`src/rtl/count_change_fifo_pkg.sv`:
```
`default_nettype none
// ============================================================================
// Module      : count_pkg
// Description : Shared types for the count-change recorder: default counter
//               width, the tagged FIFO entry and the tracking FSM states.
// Revision    : 1.0 - initial release
// ============================================================================
package count_pkg;

    // Default width of the observed counter value
    localparam int CNT_W = 4;

    // One recorded change: wrap tag above the observed value
    typedef struct packed {
        logic             wrap;
        logic [CNT_W-1:0] value;
    } count_entry_t;

    // NO_BASE: no reference value yet; TRACK: prev holds the last seen value
    typedef enum logic [0:0] {
        NO_BASE = 1'b0,
        TRACK   = 1'b1
    } track_state_t;

endpackage : count_pkg
`default_nettype wire

```
`src/rtl/count_change_fifo_if.sv`:
```
`default_nettype none
// ============================================================================
// Module      : count_change_fifo_if
// Description : Valid/ready drain port carrying the head entry of the
//               count-change FIFO to its consumer.
// Revision    : 1.0 - initial release
// ============================================================================
interface count_change_fifo_if #(
    parameter int CNT_W = 4
);
    logic [CNT_W-1:0] out_data;
    logic             out_wrap;
    logic             out_valid;
    logic             out_ready;

    // Producer side: presents the head entry, observes ready
    modport master (
        output out_data,
        output out_wrap,
        output out_valid,
        input  out_ready
    );

    // Consumer side: observes the head entry, drives ready
    modport slave (
        input  out_data,
        input  out_wrap,
        input  out_valid,
        output out_ready
    );
endinterface : count_change_fifo_if
`default_nettype wire

```
`src/rtl/count_change_fifo_sync_fifo.sv`:
```
`default_nettype none
// ============================================================================
// Module      : sync_fifo
// Description : Single-clock FIFO with registered occupancy. A push into a
//               full FIFO is accepted only when a pop happens on the same edge.
// Revision    : 1.0 - initial release
// ============================================================================
module sync_fifo #(
    parameter int WIDTH = 5,
    parameter int DEPTH = 8
) (
    input  wire logic                     clk,
    input  wire logic                     reset,
    input  wire logic                     push,
    input  wire logic                     pop,
    input  wire logic [WIDTH-1:0]         wdata,
    output logic      [WIDTH-1:0]         rdata,
    output logic                          full,
    output logic                          empty,
    output logic      [$clog2(DEPTH):0]   level
);
    localparam int                  c_AW       = $clog2(DEPTH);
    localparam logic [c_AW:0]       c_FULL_LVL = DEPTH[c_AW:0];
    localparam logic [c_AW:0]       c_LVL_ONE  = {{c_AW{1'b0}}, 1'b1};
    localparam logic [c_AW-1:0]     c_PTR_ONE  = {{(c_AW-1){1'b0}}, 1'b1};

    logic [WIDTH-1:0] r_mem [DEPTH];
    logic [c_AW-1:0]  r_wr_ptr;
    logic [c_AW-1:0]  r_rd_ptr;
    logic [c_AW:0]    r_level;
    logic             w_do_push;
    logic             w_do_pop;

    assign full      = (r_level == c_FULL_LVL);
    assign empty     = (r_level == '0);
    assign level     = r_level;
    assign rdata     = r_mem[r_rd_ptr];
    // Pop is ignored when empty; a full FIFO takes a push only if a slot frees
    assign w_do_pop  = pop && !empty;
    assign w_do_push = push && (!full || w_do_pop);

    // Storage write; contents need no reset since occupancy gates every read
    always_ff @(posedge clk) begin
        if (w_do_push) begin
            r_mem[r_wr_ptr] <= wdata;
        end
    end

    // Pointer and occupancy bookkeeping
    always_ff @(posedge clk) begin
        if (reset) begin
            r_wr_ptr <= '0;
            r_rd_ptr <= '0;
            r_level  <= '0;
        end else begin
            if (w_do_push) begin
                r_wr_ptr <= r_wr_ptr + c_PTR_ONE;
            end
            if (w_do_pop) begin
                r_rd_ptr <= r_rd_ptr + c_PTR_ONE;
            end
            case ({w_do_push, w_do_pop})
                2'b10:   r_level <= r_level + c_LVL_ONE;
                2'b01:   r_level <= r_level - c_LVL_ONE;
                default: r_level <= r_level;
            endcase
        end
    end
endmodule : sync_fifo
`default_nettype wire

```
`src/rtl/count_change_fifo.sv`:
```
`default_nettype none
// ============================================================================
// Module      : count_change_fifo
// Description : Watches an upstream counter, records each value change with a
//               wrap tag into a FIFO drained over a valid/ready port, and
//               flags entries lost to a full FIFO with a sticky overflow bit.
// Revision    : 1.0 - initial release
// ============================================================================
module count_change_fifo #(
    parameter int CNT_W = 4,
    parameter int DEPTH = 8
) (
    input  wire logic                   clk,
    input  wire logic                   reset,
    input  wire logic [CNT_W-1:0]       count_in,
    input  wire logic                   sample_en,
    count_change_fifo_if.master         out_if,
    output logic      [$clog2(DEPTH):0] level,
    output logic                        overflow,
    input  wire logic                   clear_ovf
);
    import count_pkg::*;

    // The entry struct is sized by the package width
    generate
        if (CNT_W != count_pkg::CNT_W) begin : g_width_check
            $error("count_change_fifo: CNT_W must match count_pkg::CNT_W");
        end
    endgenerate

    track_state_t     r_state;
    track_state_t     w_state_nxt;
    logic [CNT_W-1:0] r_prev;
    logic             w_prev_ld;
    logic             w_push;
    logic             w_pop;
    count_entry_t     w_entry;
    count_entry_t     w_head;
    logic             w_full;
    logic             w_empty;
    logic             r_overflow;

    // Tracking state register
    always_ff @(posedge clk) begin
        if (reset) begin
            r_state <= NO_BASE;
        end else begin
            r_state <= w_state_nxt;
        end
    end

    // Change/wrap detection and next-state selection
    always_comb begin
        w_state_nxt = r_state;
        w_push      = 1'b0;
        w_prev_ld   = 1'b0;
        w_entry     = '0;
        case (r_state)
            NO_BASE: begin
                if (sample_en) begin
                    w_push        = 1'b1;
                    w_prev_ld     = 1'b1;
                    w_entry.wrap  = 1'b0;
                    w_entry.value = count_in;
                    w_state_nxt   = TRACK;
                end
            end
            TRACK: begin
                if (sample_en && (count_in != r_prev)) begin
                    w_push        = 1'b1;
                    w_prev_ld     = 1'b1;
                    w_entry.wrap  = (count_in < r_prev);
                    w_entry.value = count_in;
                end
            end
            default: begin
                w_state_nxt = NO_BASE;
            end
        endcase
    end

    // Last observed value; follows every change even if its entry is dropped
    always_ff @(posedge clk) begin
        if (reset) begin
            r_prev <= '0;
        end else if (w_prev_ld) begin
            r_prev <= count_in;
        end
    end

    assign w_pop = out_if.out_ready && !w_empty;

    sync_fifo #(
        .WIDTH (CNT_W + 1),
        .DEPTH (DEPTH)
    ) u_fifo (
        .clk   (clk),
        .reset (reset),
        .push  (w_push),
        .pop   (w_pop),
        .wdata (w_entry),
        .rdata (w_head),
        .full  (w_full),
        .empty (w_empty),
        .level (level)
    );

    // Sticky overflow; a drop on the same edge as a clear keeps the flag set
    always_ff @(posedge clk) begin
        if (reset) begin
            r_overflow <= 1'b0;
        end else if (w_push && w_full && !w_pop) begin
            r_overflow <= 1'b1;
        end else if (clear_ovf) begin
            r_overflow <= 1'b0;
        end
    end

    assign overflow         = r_overflow;
    assign out_if.out_valid = !w_empty;
    assign out_if.out_data  = w_empty ? '0 : w_head.value;
    assign out_if.out_wrap  = w_empty ? 1'b0 : w_head.wrap;
endmodule : count_change_fifo
`default_nettype wire

```
`src/flat_wrapper.sv`:
```
// flat-port wrapper written by rule: the top's interface ports become plain ports
module count_change_fifo_flat import count_pkg::*;
#(
    parameter int CNT_W = 4,
    parameter int DEPTH = 8
)
  (clk, reset, count_in, sample_en, level, overflow, clear_ovf, out_if_out_data, out_if_out_wrap, out_if_out_valid, out_if_out_ready);
  count_change_fifo_if #(.CNT_W(CNT_W)) out_if_i ();
  input  wire logic clk;
  input  wire logic reset;
  input  wire logic [CNT_W-1:0] count_in;
  input  wire logic sample_en;
  output logic      [$clog2(DEPTH):0] level;
  output logic overflow;
  input  wire logic clear_ovf;
  output wire logic [$bits(out_if_i.out_data)-1:0] out_if_out_data;
  output wire logic [$bits(out_if_i.out_wrap)-1:0] out_if_out_wrap;
  output wire logic [$bits(out_if_i.out_valid)-1:0] out_if_out_valid;
  input wire logic [$bits(out_if_i.out_ready)-1:0] out_if_out_ready;
  assign out_if_out_data = out_if_i.out_data;
  assign out_if_out_wrap = out_if_i.out_wrap;
  assign out_if_out_valid = out_if_i.out_valid;
  assign out_if_i.out_ready = out_if_out_ready;
  count_change_fifo #(.CNT_W(CNT_W), .DEPTH(DEPTH)) u_core (.clk(clk), .reset(reset), .count_in(count_in), .sample_en(sample_en), .out_if(out_if_i), .level(level), .overflow(overflow), .clear_ovf(clear_ovf));
endmodule
```
`config.mk`:
```
export PLATFORM = ihp-sg13g2
export DESIGN_NAME = count_change_fifo_flat
export DESIGN_NICKNAME = d
export VERILOG_FILES = /design/src/rtl/count_change_fifo_pkg.sv /design/src/rtl/count_change_fifo_if.sv /design/src/rtl/count_change_fifo_sync_fifo.sv /design/src/rtl/count_change_fifo.sv /design/src/flat_wrapper.sv
export SDC_FILE = /design/constraint.sdc
export NUM_CORES = 1
export LEC_CHECK = 0
export BUFFER_PORTS_ARGS = -buffer_cell sg13g2_buf_2
export CAP_MARGIN = 30
export CORE_MARGIN = 20
export CORE_UTILIZATION = 55
export CTS_BUF_LIST = sg13g2_buf_4 sg13g2_buf_8
export CTS_CLUSTER_SIZE = 6
export DETAILED_ROUTE_END_ITERATION = 16
export GPL_ROUTABILITY_DRIVEN = 0
export PLACE_DENSITY = 0.75
export SLEW_MARGIN = 10
export SYNTH_ARGS = -nofsm -noshare
export SYNTH_HDL_FRONTEND = slang
export SYNTH_SLANG_ARGS = --single-unit
```
`constraint.sdc`:
```
create_clock -name clk -period 1.44 [get_ports clk]
set_input_delay 0 -clock clk [delete_from_list [all_inputs] [get_ports clk]]
set_output_delay 0 -clock clk [all_outputs]
set_load 0.05 [all_outputs]
```
---- Yosys cells after proc, flatten, opt, wreduce, memory -nomap -nowiden ----
Memories as Yosys holds them, arrays and structs flattened. A register that Yosys moved wholly into a read port is not among the register bits.
Cells that the tools add are included.
storage, ports and cells
  bits in writable memories ............... 40
  bits in registers ....................... 16
  input port bits ......................... 9
  memories kept ........................... 1
  output and inout port bits .............. 11
operators by class
  reductions and logical operators ........ 13
  equal/unequal tests ..................... 4
  $lt $le $gt $ge ......................... 1
  mux-type cells .......................... 16
  add/sub/neg operators ................... 4
  bitwise logic cells ..................... 1
memory list
  memory               words  width  read ports  clocked after Yosys merged registers in  wr ports  RTL line                           source
  u_core.u_fifo.r_mem  8      5      1           1                                        1         count_change_fifo_sync_fifo.sv:27  logic [WIDTH-1:0] r_mem [DEPTH];
operators with widths
  cell                                                                   count
  5-bit one-hot mux with 2 select lines                                  1
  1-bit 2-to-1 mux                                                       8
  4-bit 2-to-1 mux                                                       2
  4-bit one-hot mux with 2 select lines                                  1
  3-bit by 1-bit adder with 3-bit output, second input constant          2
  1-bit logical AND                                                      6
  3-bit 2-to-1 mux                                                       2
  5-bit 2-to-1 mux                                                       1
  4-bit by 1-bit adder with 4-bit output, second input constant          1
  4-bit equality test, second input constant                             1
  4-bit zero test                                                        1
  4-bit less-than comparator                                             1
  4-bit != test                                                          1
  2-bit nonzero test                                                     2
  4-bit by 1-bit subtractor with 4-bit output, second input constant     1
  1-bit zero test                                                        3
  2-bit by 1-bit equality test with 1-bit output, second input constant  1
  2-bit equality test, second input constant                             1
  1-bit one-hot mux with 2 select lines                                  1
  1-bit logical OR                                                       1
  1-bit NOT                                                              1

---- Depth between registers and ports, before layout ----
Gate-level depths: netlist of the first run.
  depth in word-level cells ............... 8
  gate-level depth with buffers ........... 7
  gate-level depth less buffers ........... 5

---- Modules after synthesis ----
A second synthesis of the first run with hierarchy kept.
unflattened totals
  cell total of the unflattened synthesis .. 257
  area, all modules ....................... 5613.8 um^2
by module, submodules not included
  module             area each (um^2)  sequential area each (um^2)  instances  cells an instance
  sync_fifo          4770.1            2596.4                       1          194
  count_change_fifo  843.7             293.9                        1          63

---- Least setup slack after synthesis of the first run ----
No wires, ideal clock.
  path type ............................... register to register
  start point ............................. register u_core.u_fifo.r_level[0], in the netlist u_core.u_fifo.level[0]
  end point ............................... memory u_core.u_fifo.r_mem[0][1]
  slack ................................... 151 ps
  arrival ................................. 1165 ps
  required time ........................... 1317 ps
  cell stages (with the launch flop) ...... 6
  library setup time ...................... 123 ps
  cells stage by stage .................... dfrbpq_1 > nor3_1 > a21oi_1 > o21ai_1 > nor4_2 > mux2_1
between the ends
  longest elaborated chain between the ends .. 8
  elaborated cells on any way between the ends .. 10
RTL lines
  element                                   RTL line                                                    source
  start: declaration                        count_change_fifo_sync_fifo.sv:30                           logic [c_AW:0] r_level;
  start signal: assignment                  count_change_fifo_sync_fifo.sv:63                           2'b10: r_level <= r_level + c_LVL_ONE;
  start signal: assignment                  count_change_fifo_sync_fifo.sv:64                           2'b01: r_level <= r_level - c_LVL_ONE;
  start signal: assignment                  count_change_fifo_sync_fifo.sv:65                           default: r_level <= r_level;
  4-bit zero test                           count_change_fifo_sync_fifo.sv:35                           assign empty = (r_level == '0);
  1-bit zero test                           count_change_fifo_sync_fifo.sv:39, count_change_fifo.sv:91
  1-bit logical AND                         count_change_fifo.sv:91                                     assign w_pop = out_if.out_ready && !w_empty;
  1-bit logical AND                         count_change_fifo_sync_fifo.sv:39                           assign w_do_pop = pop && !empty;
  1-bit logical OR *                        count_change_fifo_sync_fifo.sv:40                           assign w_do_push = push && (!full || w_do_pop);
  1-bit logical AND *                       count_change_fifo_sync_fifo.sv:40
  1-bit 2-to-1 mux *                        count_change_fifo_sync_fifo.sv:44                           if (w_do_push) begin
  1-bit 2-to-1 mux (implied by the code) *  count_change_fifo_sync_fifo.sv:45                           r_mem[r_wr_ptr] <= wdata;
  end: declaration                          count_change_fifo_sync_fifo.sv:27
Mark *: on every way between the ends. The rest lies on a longest branch, timed or not.

---- Worst setup path in the final report of the first run ----
  start point ............................. register u_core.r_prev[3]
  end point ............................... memory u_core.u_fifo.r_mem[5][1]
between the ends
  longest elaborated chain between the ends .. 7
  elaborated cells on any way between the ends .. 9
RTL lines
  element                                 RTL line                           source
  start: declaration                      count_change_fifo.sv:33            logic [CNT_W-1:0] r_prev;
  start signal: assignment                count_change_fifo.sv:87            r_prev <= count_in;
  4-bit != test *                         count_change_fifo.sv:69            if (sample_en && (count_in != r_prev)) begin
  1-bit logical AND *                     count_change_fifo.sv:69
  1-bit 2-to-1 mux                        count_change_fifo.sv:69
  1-bit one-hot mux with 2 select lines   count_change_fifo.sv:58            case (r_state)
  1-bit logical AND                       count_change_fifo_sync_fifo.sv:40
  1-bit 2-to-1 mux                        count_change_fifo_sync_fifo.sv:44
  1-bit 2-to-1 mux (implied by the code)  count_change_fifo_sync_fifo.sv:45
Marks and branches as above.

==> out/results.ini, run 1 <==
[run_status]
outcome=finished, violations left
violations=fanout limit

[placement]
hpwl_um=6000
dp.cells=323
placed_area_mm2=0.00594
io_buffers=19

[worst_setup_path]
path_class=flip-flop to flip-flop
worstPathMaxFanout=5
critPathLaunchType=flip-flop
path_delay_family=simple AND/OR/NAND/NOR gates
worst_path_max_delay_cell=or4_1
cp-end-kind=flip-flop
max_stage_delay_ns=0.25
cp_data_arrival_time_ns=1.56
worst_r2r_path_depth=7
timing.rr.start=u_core.r_prev[3]
rrSetupSlack_ns=0.09
crit_chain=xor2_1, or4_1, o21ai_1, buf_1, nor3_2, buf_2, mux2_1
crit_buf_inv=2
cp.required_ns=1.64
timing.rr.end=u_core.u_fifo.r_mem[5][1]
cp.depth=7

[yosys]
synth_most_common_cell=dfrbpq_1
ys_warn_count=1
avgSynthCellArea_um2=21.9
synth-main-ff-cell=dfrbpq_1
yosysSeqAreaShare_pct=53.9
synthXorXnorAreaFrac_pct=2.17
ys_types=29
netlist_instances=245
synthDominantCellAreaShare_pct=53.9
yosys.area_share.simple_pct=13.2
ys_top_cells_by_area=dfrbpq_1 (54%), mux2_1 (16%), mux4_1 (7.1%), a21oi_1 (2.7%), nand2_1 (2.6%)
muxShareOfSynthArea_pct=22.7
synth_comb_area_leader=multiplexers
synth_area_mm2=0.00536
ys_ff_latch=59
synthTopCellsByCount=dfrbpq_1 (59), mux2_1 (46), nand2_1 (19)
synth_compound_area_share_pct=4.57
synth_top_area_cell=dfrbpq_1

[timing]
max-slew-margin-rel_pct=84.1
worstMarginPinSlew_ns=0.398
setup_viol=0
drv_fanout=1
final_hold_viol_count=0
max_freq_mhz=739
drv_slew=0
finalCriticalPeriod_ns=1.35
clock_skew_ns=0.00530
finalCritPeriodShare_pct=94.0

[floorplanning]
io_pins=20
core-area_mm2=0.00930
dieArea_mm2=0.0192
die_w_um=139
row_count=25
initial_utilization_pct=57.6
die_h_um=139
taps=0

[cts]
htree_num_levels=4
cts.clk_slew.worst_paths_ns=0.03
clkLatencyLatePin_ns=0.33
clk_path_buf_depth=2
cts_num_sinks=59
clock-root-buffer=buf_4
cts-buffers-inserted=17
cts_tree=built

[pwr]
powerDensity_mw_per_mm2=669
switching_power_uw=798
pwr-share-clk_pct=29.8
comb_power_share_pct=12.5
p_sw_share_pct=18.3
intPower_mw=3.57
power_leakage_nw=214
power_frac_seq_pct=57.7
irDropWorstVdd_mv=5.01

[routing]
viasPerCell=5.52
drc=0
ant_nets=0
num_vias=1961
dr.pass1.iters=4
drt_iter0_markers=83
wl_per_cell_um=22.9
postRouteWirelength_um=8120

[final_layout]
drive_gt1_share_pct=14.1
final_area_mm2=0.00653
utilization_pct=70.3
num-nets-final=361
area_growth_pct=21.9
instances_no_fill=355
diodes=0

[hold_path]
min_path_type=input pin to flip-flop
hold_path.startpoint=count_in[3]
holdPathEnd=u_core.u_fifo.r_mem[5][3]
hold_depth=3

[global_routing]
grt_util_metal2_pct=15.8
use_metal4_pct=0
grt_pass1_wl_um=13300
metal3_usage_pct=9.94
top_usage_layer=Metal2
grt_overflow_total=0
antenna_found_initial=0
grt_usage_pct=6.26
grt_max_degree=17
grt_pass1_vias=2129

[flow_run]
cap_violations=0

-- registers in the layout, indices dropped and copies added (netlist names), named ones only --
signal	cells
u_core.u_fifo.r_mem	40
u_core.r_prev	4
u_core.u_fifo.level	4
u_core.u_fifo.r_rd_ptr	3
u_core.u_fifo.r_wr_ptr	3
u_core.overflow	1
u_core.r_state	1
-- routing by layer --
layer	up-vias	wire [µm]
Metal1	1079	-
Metal2	854	4360
Metal3	28	3640
Metal4	0	120
Metal5	-	0
-- cell type report --
cell class	instances	area (µm²)
Timing Repair Buffer	46	486
Tie cell	59	428
Clock inverter	5	27.2
Sequential cell	59	2890
Multi-Input combinational cell	165	2280
Fill cell	415	2770
Inverter	4	23.6
Clock buffer	17	392
-- worst max-delay path by stage --
stage | start | to | slack, ns
after floorplan | u_core.u_fifo.level[0] | u_core.u_fifo.r_mem[0][1] | 0.15
after global placement | u_core.r_prev[3] | u_core.u_fifo.r_mem[0][4] | 0.06
after detailed placement | u_core.r_prev[3] | u_core.u_fifo.r_mem[0][4] | 0.05
after CTS | u_core.r_prev[3] | u_core.u_fifo.r_mem[0][4] | 0.03
after global routing | u_core.r_prev[3] | u_core.u_fifo.r_mem[5][1] | -0.005
final | u_core.r_prev[3] | u_core.u_fifo.r_mem[5][1] | 0.09
-- cells by family (layout without fill, tap and decap cells) --
logic type | count (synthesis) | after routing
other | 1 | 59
AND/OR/NAND/NOR | 75 | 75
XOR/XNOR | 8 | 8
AO/OA/AOI/OAI | 26 | 26
multiplexers | 56 | 56
flip-flops | 59 | 59
buffers and inverters | 20 | 72
-- cells in the final DEF (no fill, tap or decap), types with 2 or more instances in the layout --
cell type	n
and2_1	3
nor3_1	2
buf_2	22
mux4_1	10
dlygate4sd3_1	8
nand4_1	2
nor4_2	3
nand2_1	19
xor2_1	7
nor2b_1	13
nor2_1	10
tiehi	59
or3_1	2
buf_4	2
a21oi_1	16
or4_1	2
mux2_1	46
dfrbpq_1	58
buf_8	18
inv_1	8
nand3_1	4
buf_1	13
nand2b_1	11
o21ai_1	8
-- stage by stage --
step                      setup TNS (ns)  hold WS, ns  setup slack [ns]  power (mW)
after floorplan                        0        0.106             0.151        2.93
after global placement                 0        0.195            0.0600        3.06
after detailed placement               0        0.193            0.0450        3.07
after CTS                              0        0.108            0.0291        4.39
after global routing            -0.00550        0.116          -0.00550        4.52
final                                  0        0.118            0.0861        4.37
-- worst reg2reg max path: cells and delay by family (launching register included) --
family                 cells  stage delay, ns
XOR/XNOR                   1            0.13
multiplexers               1            0.15
buffers and inverters      2            0.28
AO/OA/AOI/OAI              1            0.19
AND/OR/NAND/NOR            2            0.30
flip-flops                 1            0.20
-- timing repair --
item | 4_1_cts | 5_1_grt
setup buffers | 0 | 2
pin swaps | 0 | 3
endpoints found under the hold margin | 7 | 0
gates cloned | 0 | 0
gates resized for setup | 1 | 3
setup endpoints to repair | 1 | 16
hold buffers | 8 | 0
-- power groups by stage --
stage | Combinational (mW) | Sequential [mW] | Clock [mW]
after floorplan | 0.390 | 2.54 | 0
after global placement | 0.516 | 2.54 | 0
after detailed placement | 0.522 | 2.55 | 0
after CTS | 0.539 | 2.53 | 1.33
after global routing | 0.589 | 2.54 | 1.39
final | 0.546 | 2.52 | 1.30
Note: power is estimated with default switching activity, not from simulation.
==> run 2, diff against run 1 <==
- CORE_MARGIN: 20 -> not set
==> out/results.ini, run 2 (synthesis gave the netlist of run 1 again) <==
[run_status]
outcome=finished, violations left
violations=fanout limit

[placement]
pre_cts_ws_ns=0.0130  ; -0.0321 ns
hpwl_um=6070  ; +1.2%
io_buffers=19  ; unchanged

[floorplanning]
io_pins=20  ; unchanged
core-area_mm2=0.00930  ; unchanged
die_h_um=134  ; -3.6%
taps=0  ; unchanged
row_count=25  ; unchanged
initial_utilization_pct=57.6  ; unchanged
dieArea_mm2=0.0179  ; -7.1%
die_w_um=134  ; -3.6%

[routing]
maxUsedRoutingLayer=Metal4
wl_per_cell_um=23.3  ; +2.0%
drc=0  ; unchanged
viasPerCell=5.58  ; +1.0%
drt_iter0_markers=83  ; unchanged
metal3_wirelength_um=3730  ; +2.5%
num_vias=2031  ; +3.6%
wl_metal4_um=177  ; +48%
drt-metal2-wl_um=4580  ; +5.1%
dr.pass1.iters=4  ; unchanged
postRouteWirelength_um=8490  ; +4.6%
ant_nets=0  ; unchanged

[worst_setup_path]
max_stage_delay_ns=0.24  ; about the same
path_class=flip-flop to flip-flop
path_delay_family=multiplexers
worstPathMaxFanout=7  ; +2
worst_path_max_delay_cell=or4_1
cp.required_ns=1.65  ; about the same
crit_start=u_core.r_prev[3]
critPathLaunchType=flip-flop
cp-end-kind=flip-flop
crit_buf_inv=1  ; -1
cp_data_arrival_time_ns=1.59  ; +0.03 ns
cp.depth=6  ; -1
worst_r2r_path_depth=6  ; -1
crit_chain=xor2_1, or4_1, o21ai_1, buf_2, mux2_1, mux2_1
timing.rr.start=u_core.r_prev[3]
crit_path_frequent_cell=mux2_1

[timing]
drv_fanout=1  ; unchanged
final_hold_viol_count=0  ; unchanged
max_freq_mhz=722  ; -2.3%
worstMarginPinSlew_ns=0.376  ; -0.0222 ns
finalCritPeriodShare_pct=96.2  ; +2.2 points
setup_viol=0  ; unchanged
drv_slew=0  ; unchanged
clock_skew_ns=0.00477  ; -0.000534 ns
worst_slack_ns=0.0547  ; -0.0313 ns
holdWs_ns=0.236  ; +0.118 ns
max-slew-margin-rel_pct=85.0  ; +0.88 points
finalCriticalPeriod_ns=1.39  ; +0.0313 ns

[pwr]
switching_power_uw=819  ; +2.5%
pwr-share-clk_pct=29.9  ; about the same
power_frac_seq_pct=57.4  ; -0.3 points
powerDensity_mw_per_mm2=661  ; -1.1%
irDropWorstVdd_mv=4.17  ; -17%
comb_power_share_pct=12.8  ; +0.3 points
power_leakage_nw=211  ; -1.8%
p_sw_share_pct=18.6  ; +0.33 points
intPower_mw=3.58  ; +0.31%

[global_routing]
grt_pass1_vias=2139  ; +0.47%
antenna_found_initial=0  ; unchanged
grt_max_degree=17  ; unchanged
grt_usage_pct=7.13  ; +0.87 points
grt_pass1_wl_um=13800  ; +4.0%
grt_overflow_total=0  ; unchanged

[hold_path]
hold_path.startpoint=reset
hold_depth=3  ; unchanged
min_path_type=input pin to flip-flop

[cts]
clkLatencyLatePin_ns=0.33  ; about the same
cts_tree=built
clk_path_buf_depth=2  ; unchanged
clock-root-buffer=buf_4
htree_num_levels=4  ; unchanged
cts-buffers-inserted=17  ; unchanged
cts_num_sinks=59  ; unchanged
cts.clk_slew.worst_paths_ns=0.03  ; about the same

[final_layout]
area_growth_pct=24.2
layout.cells.most_common_list=dfrbpq_1 (59), tiehi (59), mux2_1 (46)
largest_register_ffs=40  ; unchanged
top_register=u_core.u_fifo.r_mem
diodes=0  ; unchanged
drive_gt1_share_pct=13.5  ; -0.62 points
num-nets-final=370  ; +2.5%

[flow_run]
cap_violations=0  ; unchanged

[run 2: repair_timing]
item	4_1_cts	5_1_grt
hold buffers	15	0
gates resized for setup	0	2
setup endpoints to repair	0	26
endpoints found under the hold margin	11	0
setup buffers	0	5
[run 2: path summary, 6_finish.rpt]
kind,endpoint,slack [ns]
worst max-delay path,u_core.u_fifo.level[2],0.05
worst min register to register,u_core.u_fifo.r_mem[1][2],0.32
worst max register to register,u_core.u_fifo.level[2],0.05
worst min-delay path,u_core.u_fifo.r_wr_ptr[1],0.24
[run 2: worst min-delay path: stages]
cell and delay, ns:
dlygate4sd3_1 0.36, buf_2 0.12, a21oi_1 0.04
[run 2: power groups by stage]
stage | Combinational, mW | Clock, mW | Sequential, mW
4_1_cts | 0.548 | 1.34 | 2.53
5_1_grt | 0.615 | 1.41 | 2.54
6_report | 0.561 | 1.31 | 2.52
3_5_place_dp | 0.522 | 0 | 2.55
3_3_place_gp | 0.515 | 0 | 2.54
2_1_floorplan | 0.390 | 0 | 2.54
[run 2: area by class of cell]
type | count | area [µm²]
tie cells | 59 | 428
multi-input cells | 165 | 2290
repair buffers | 55 | 601
inverters | 4 | 23.6
flip-flops and latches | 59 | 2890
clock buffers | 17 | 392
fillers | 400 | 2640
clock inverters | 5 | 27.2
[run 2: metrics by stage]
step	setup TNS (ns)	area [µm²]	util (%)	std cells	power [mW]
3_3_place_gp	0	5930	63.7	322	3.06
6_report	0	6660	71.6	364	4.40
3_5_place_dp	0	5930	63.7	322	3.07
2_1_floorplan	0	5780	-	303	2.93
4_1_cts	0	6590	70.9	359	4.41
5_1_grt	-0.0821	6660	71.6	364	4.56
[run 2: per-layer routing]
| layer | track usage (%) | vias to the layer above |
|---|---|---|
| Metal3 | 10.9 | 24 |
| Metal2 | 18.3 | 910 |
| Metal5 | 0 | - |
| Metal4 | 0.131 | 0 |
| Metal1 | - | 1097 |
==> run 3, diff against run 2 <==
- BUFFER_PORTS_ARGS: -buffer_cell sg13g2_buf_2 -> -buffer_cell sg13g2_buf_1
- CORE_MARGIN: not set -> 30
==> out/results.ini, run 3 (synthesis gave the netlist of run 1 again) <==
[timing]
clock_skew_ns=0.00347  ; -0.00130 ns
holdWs_ns=0.255  ; +0.0187 ns
worstMarginPinSlew_ns=0.488  ; +0.112 ns
finalCritPeriodShare_pct=95.7  ; -0.49 points
finalCriticalPeriod_ns=1.38  ; -0.00705 ns
drv_slew=0  ; unchanged
setup_viol=0  ; unchanged
max_freq_mhz=726  ; +0.51%
drv_fanout=1  ; unchanged
max-slew-margin-rel_pct=80.5  ; -4.5 points
final_hold_viol_count=0  ; unchanged

[worst_setup_path]
timing.rr.end=u_core.u_fifo.r_mem[2][0]
crit_chain=xor2_1, or4_1, o21ai_1, or4_1, mux2_1
worstPathMaxFanout=5  ; -2
crit_start=u_core.r_prev[3]
cp.required_ns=1.65  ; about the same
rrSetupSlack_ns=0.06  ; about the same
timing.rr.start=u_core.r_prev[3]
worst_path_max_delay_cell=o21ai_1
path_class=flip-flop to flip-flop
cp_data_arrival_time_ns=1.59  ; about the same
max_stage_delay_ns=0.25  ; about the same
critPathLaunchType=flip-flop
cp-end-kind=flip-flop
worst_r2r_path_depth=5  ; -1
crit_path_frequent_cell=or4_1

[floorplanning]
die_h_um=159  ; +19%
row_count=26  ; +4.0%
core-area_mm2=0.00967  ; +4.0%
io_pins=20  ; unchanged
dieArea_mm2=0.0252  ; +41%
taps=0  ; unchanged
initial_utilization_pct=55.4  ; -2.2 points
die_w_um=159  ; +19%

[placement]
hpwl_um=6050  ; -0.43%
io_buffers=19  ; unchanged
placed_area_mm2=0.00588  ; -0.86%

[cts]
clk_path_buf_depth=2  ; unchanged
htree_num_levels=4  ; unchanged
cts_num_sinks=59  ; unchanged
clock-root-buffer=buf_4
cts_tree=built
cts-buffers-inserted=17  ; unchanged
clkLatencyLatePin_ns=0.33  ; about the same
cts.clk_slew.worst_paths_ns=0.03  ; about the same

[run_status]
outcome=finished, violations left
violations=fanout limit

[global_routing]
antenna_found_initial=0  ; unchanged
grt_overflow_total=0  ; unchanged
grt_pass1_vias=2074  ; -3.0%
grt_usage_pct=4.70  ; -2.4 points
grt_pass1_wl_um=13200  ; -4.3%
grt_max_degree=17  ; unchanged

[routing]
drc=0  ; unchanged
ant_nets=0  ; unchanged
dr.pass1.iters=4  ; unchanged
postRouteWirelength_um=8240  ; -3.0%
viasPerCell=5.53  ; -0.93%
num_vias=1979  ; -2.6%
wl_per_cell_um=23.0  ; -1.3%
drt_iter0_markers=80  ; -3.6%

[pwr]
p_sw_share_pct=18.6  ; -0.052 points
powerDensity_mw_per_mm2=668  ; +1.1%
irDropWorstVdd_mv=5.65  ; +35%
power_frac_seq_pct=57.9  ; +0.5 points
switching_power_uw=812  ; -0.82%
intPower_mw=3.56  ; -0.48%
comb_power_share_pct=12.1  ; -0.7 points
pwr-share-clk_pct=30.0  ; about the same
power_leakage_nw=236  ; +12%

[hold_path]
hold_path.startpoint=reset
min_path_type=input pin to flip-flop
hold_depth=3  ; unchanged
holdPathEnd=u_core.overflow

[final_layout]
regArea_mm2=0.00289  ; +0.13%
diodes=0  ; unchanged
layout.cells.most_common_list=tiehi (59), dfrbpq_1 (57), mux2_1 (46)
nFillCells=442  ; +11%
top_register=u_core.u_fifo.r_mem
drive_gt1_share_pct=8.38  ; -5.1 points
layout_commonest_cell=tiehi
num-nets-final=364  ; -1.6%
largest_register_ffs=40  ; unchanged
final_area_mm2=0.00655  ; -1.6%
area_growth_pct=22.2
multiInputGateArea_mm2=0.00229  ; unchanged

[flow_run]
cap_violations=0  ; unchanged

-- run 3: cell types whose count changed in the layout (fill, tap and decap cells not counted), sizes merged --
cell,previous run,this run
dlygate4sd3,15,12
buf,57,54
-- run 3: power groups by stage --
stage          sequential, mW  clock, mW  combinational [mW]
6_report                 2.53       1.31               0.530
5_1_grt                  2.55       1.41               0.576
4_1_cts                  2.53       1.34               0.520
3_5_place_dp             2.56          0               0.501
3_3_place_gp             2.55          0               0.494
2_1_floorplan            2.54          0               0.390
-- run 3: final cells by class --
cell class	count	share of cell area, %
Multi-Input combinational cell	165	35.0
Timing Repair Buffer	49	7.51
Inverter	4	0.360
Sequential cell	59	44.2
Clock buffer	17	5.98
Clock inverter	5	0.416
Tie cell	59	6.54
-- run 3: per-stage QoR --
stage / power, mW / util (%) / worst slack, ns / instances / setup TNS [ns]
after floorplan: 2.93 / - / 0.151 / 303 / 0
after global placement: 3.05 / 60.8 / 0.0617 / 321 / 0
after detailed placement: 3.06 / 60.8 / 0.0493 / 321 / 0
after CTS: 4.39 / 67.0 / 0.0392 / 354 / 0
after global routing: 4.54 / 67.7 / -0.00313 / 358 / -0.00904
final: 4.38 / 67.7 / 0.0618 / 358 / 0
-- run 3: repair_timing --
item                       CTS  global route
gates cloned                 0             0
setup endpoints to repair    5            36
setup buffers                0             3
hold endpoints to repair    12             1
resized for setup            2             3
hold buffers                11             1
pin swaps                    0             3
-- run 3: worst max path at each step --
stage / endpoint / depth (start not counted) / slack (ns)
2_1_floorplan: u_core.u_fifo.r_mem[0][1] / 5 / 0.15
3_3_place_gp: u_core.u_fifo.level[1] / 6 / 0.06
3_5_place_dp: u_core.u_fifo.r_mem[2][0] / 5 / 0.05
4_1_cts: u_core.u_fifo.r_mem[2][0] / 5 / 0.04
5_1_grt: u_core.u_fifo.r_mem[2][0] / 5 / -0.003
6_report: u_core.u_fifo.r_mem[2][0] / 5 / 0.06
-- run 3: per-layer routing --
layer	wire length (µm)	vias to the layer above	GRT usage, %
Metal2	4440	861	11.8
Metal5	0	-	0
Metal1	-	1088	-
Metal3	3630	30	7.47
Metal4	163	0	0
-- run 3: worst max-delay path: cells and delay by family (launching register included) --
kind / cells / cell delay, ns
AND/OR/NAND/NOR: 2 / 0.47
flip-flops: 1 / 0.21
multiplexers: 1 / 0.19
AO/OA/AOI/OAI: 1 / 0.25
XOR/XNOR: 1 / 0.12
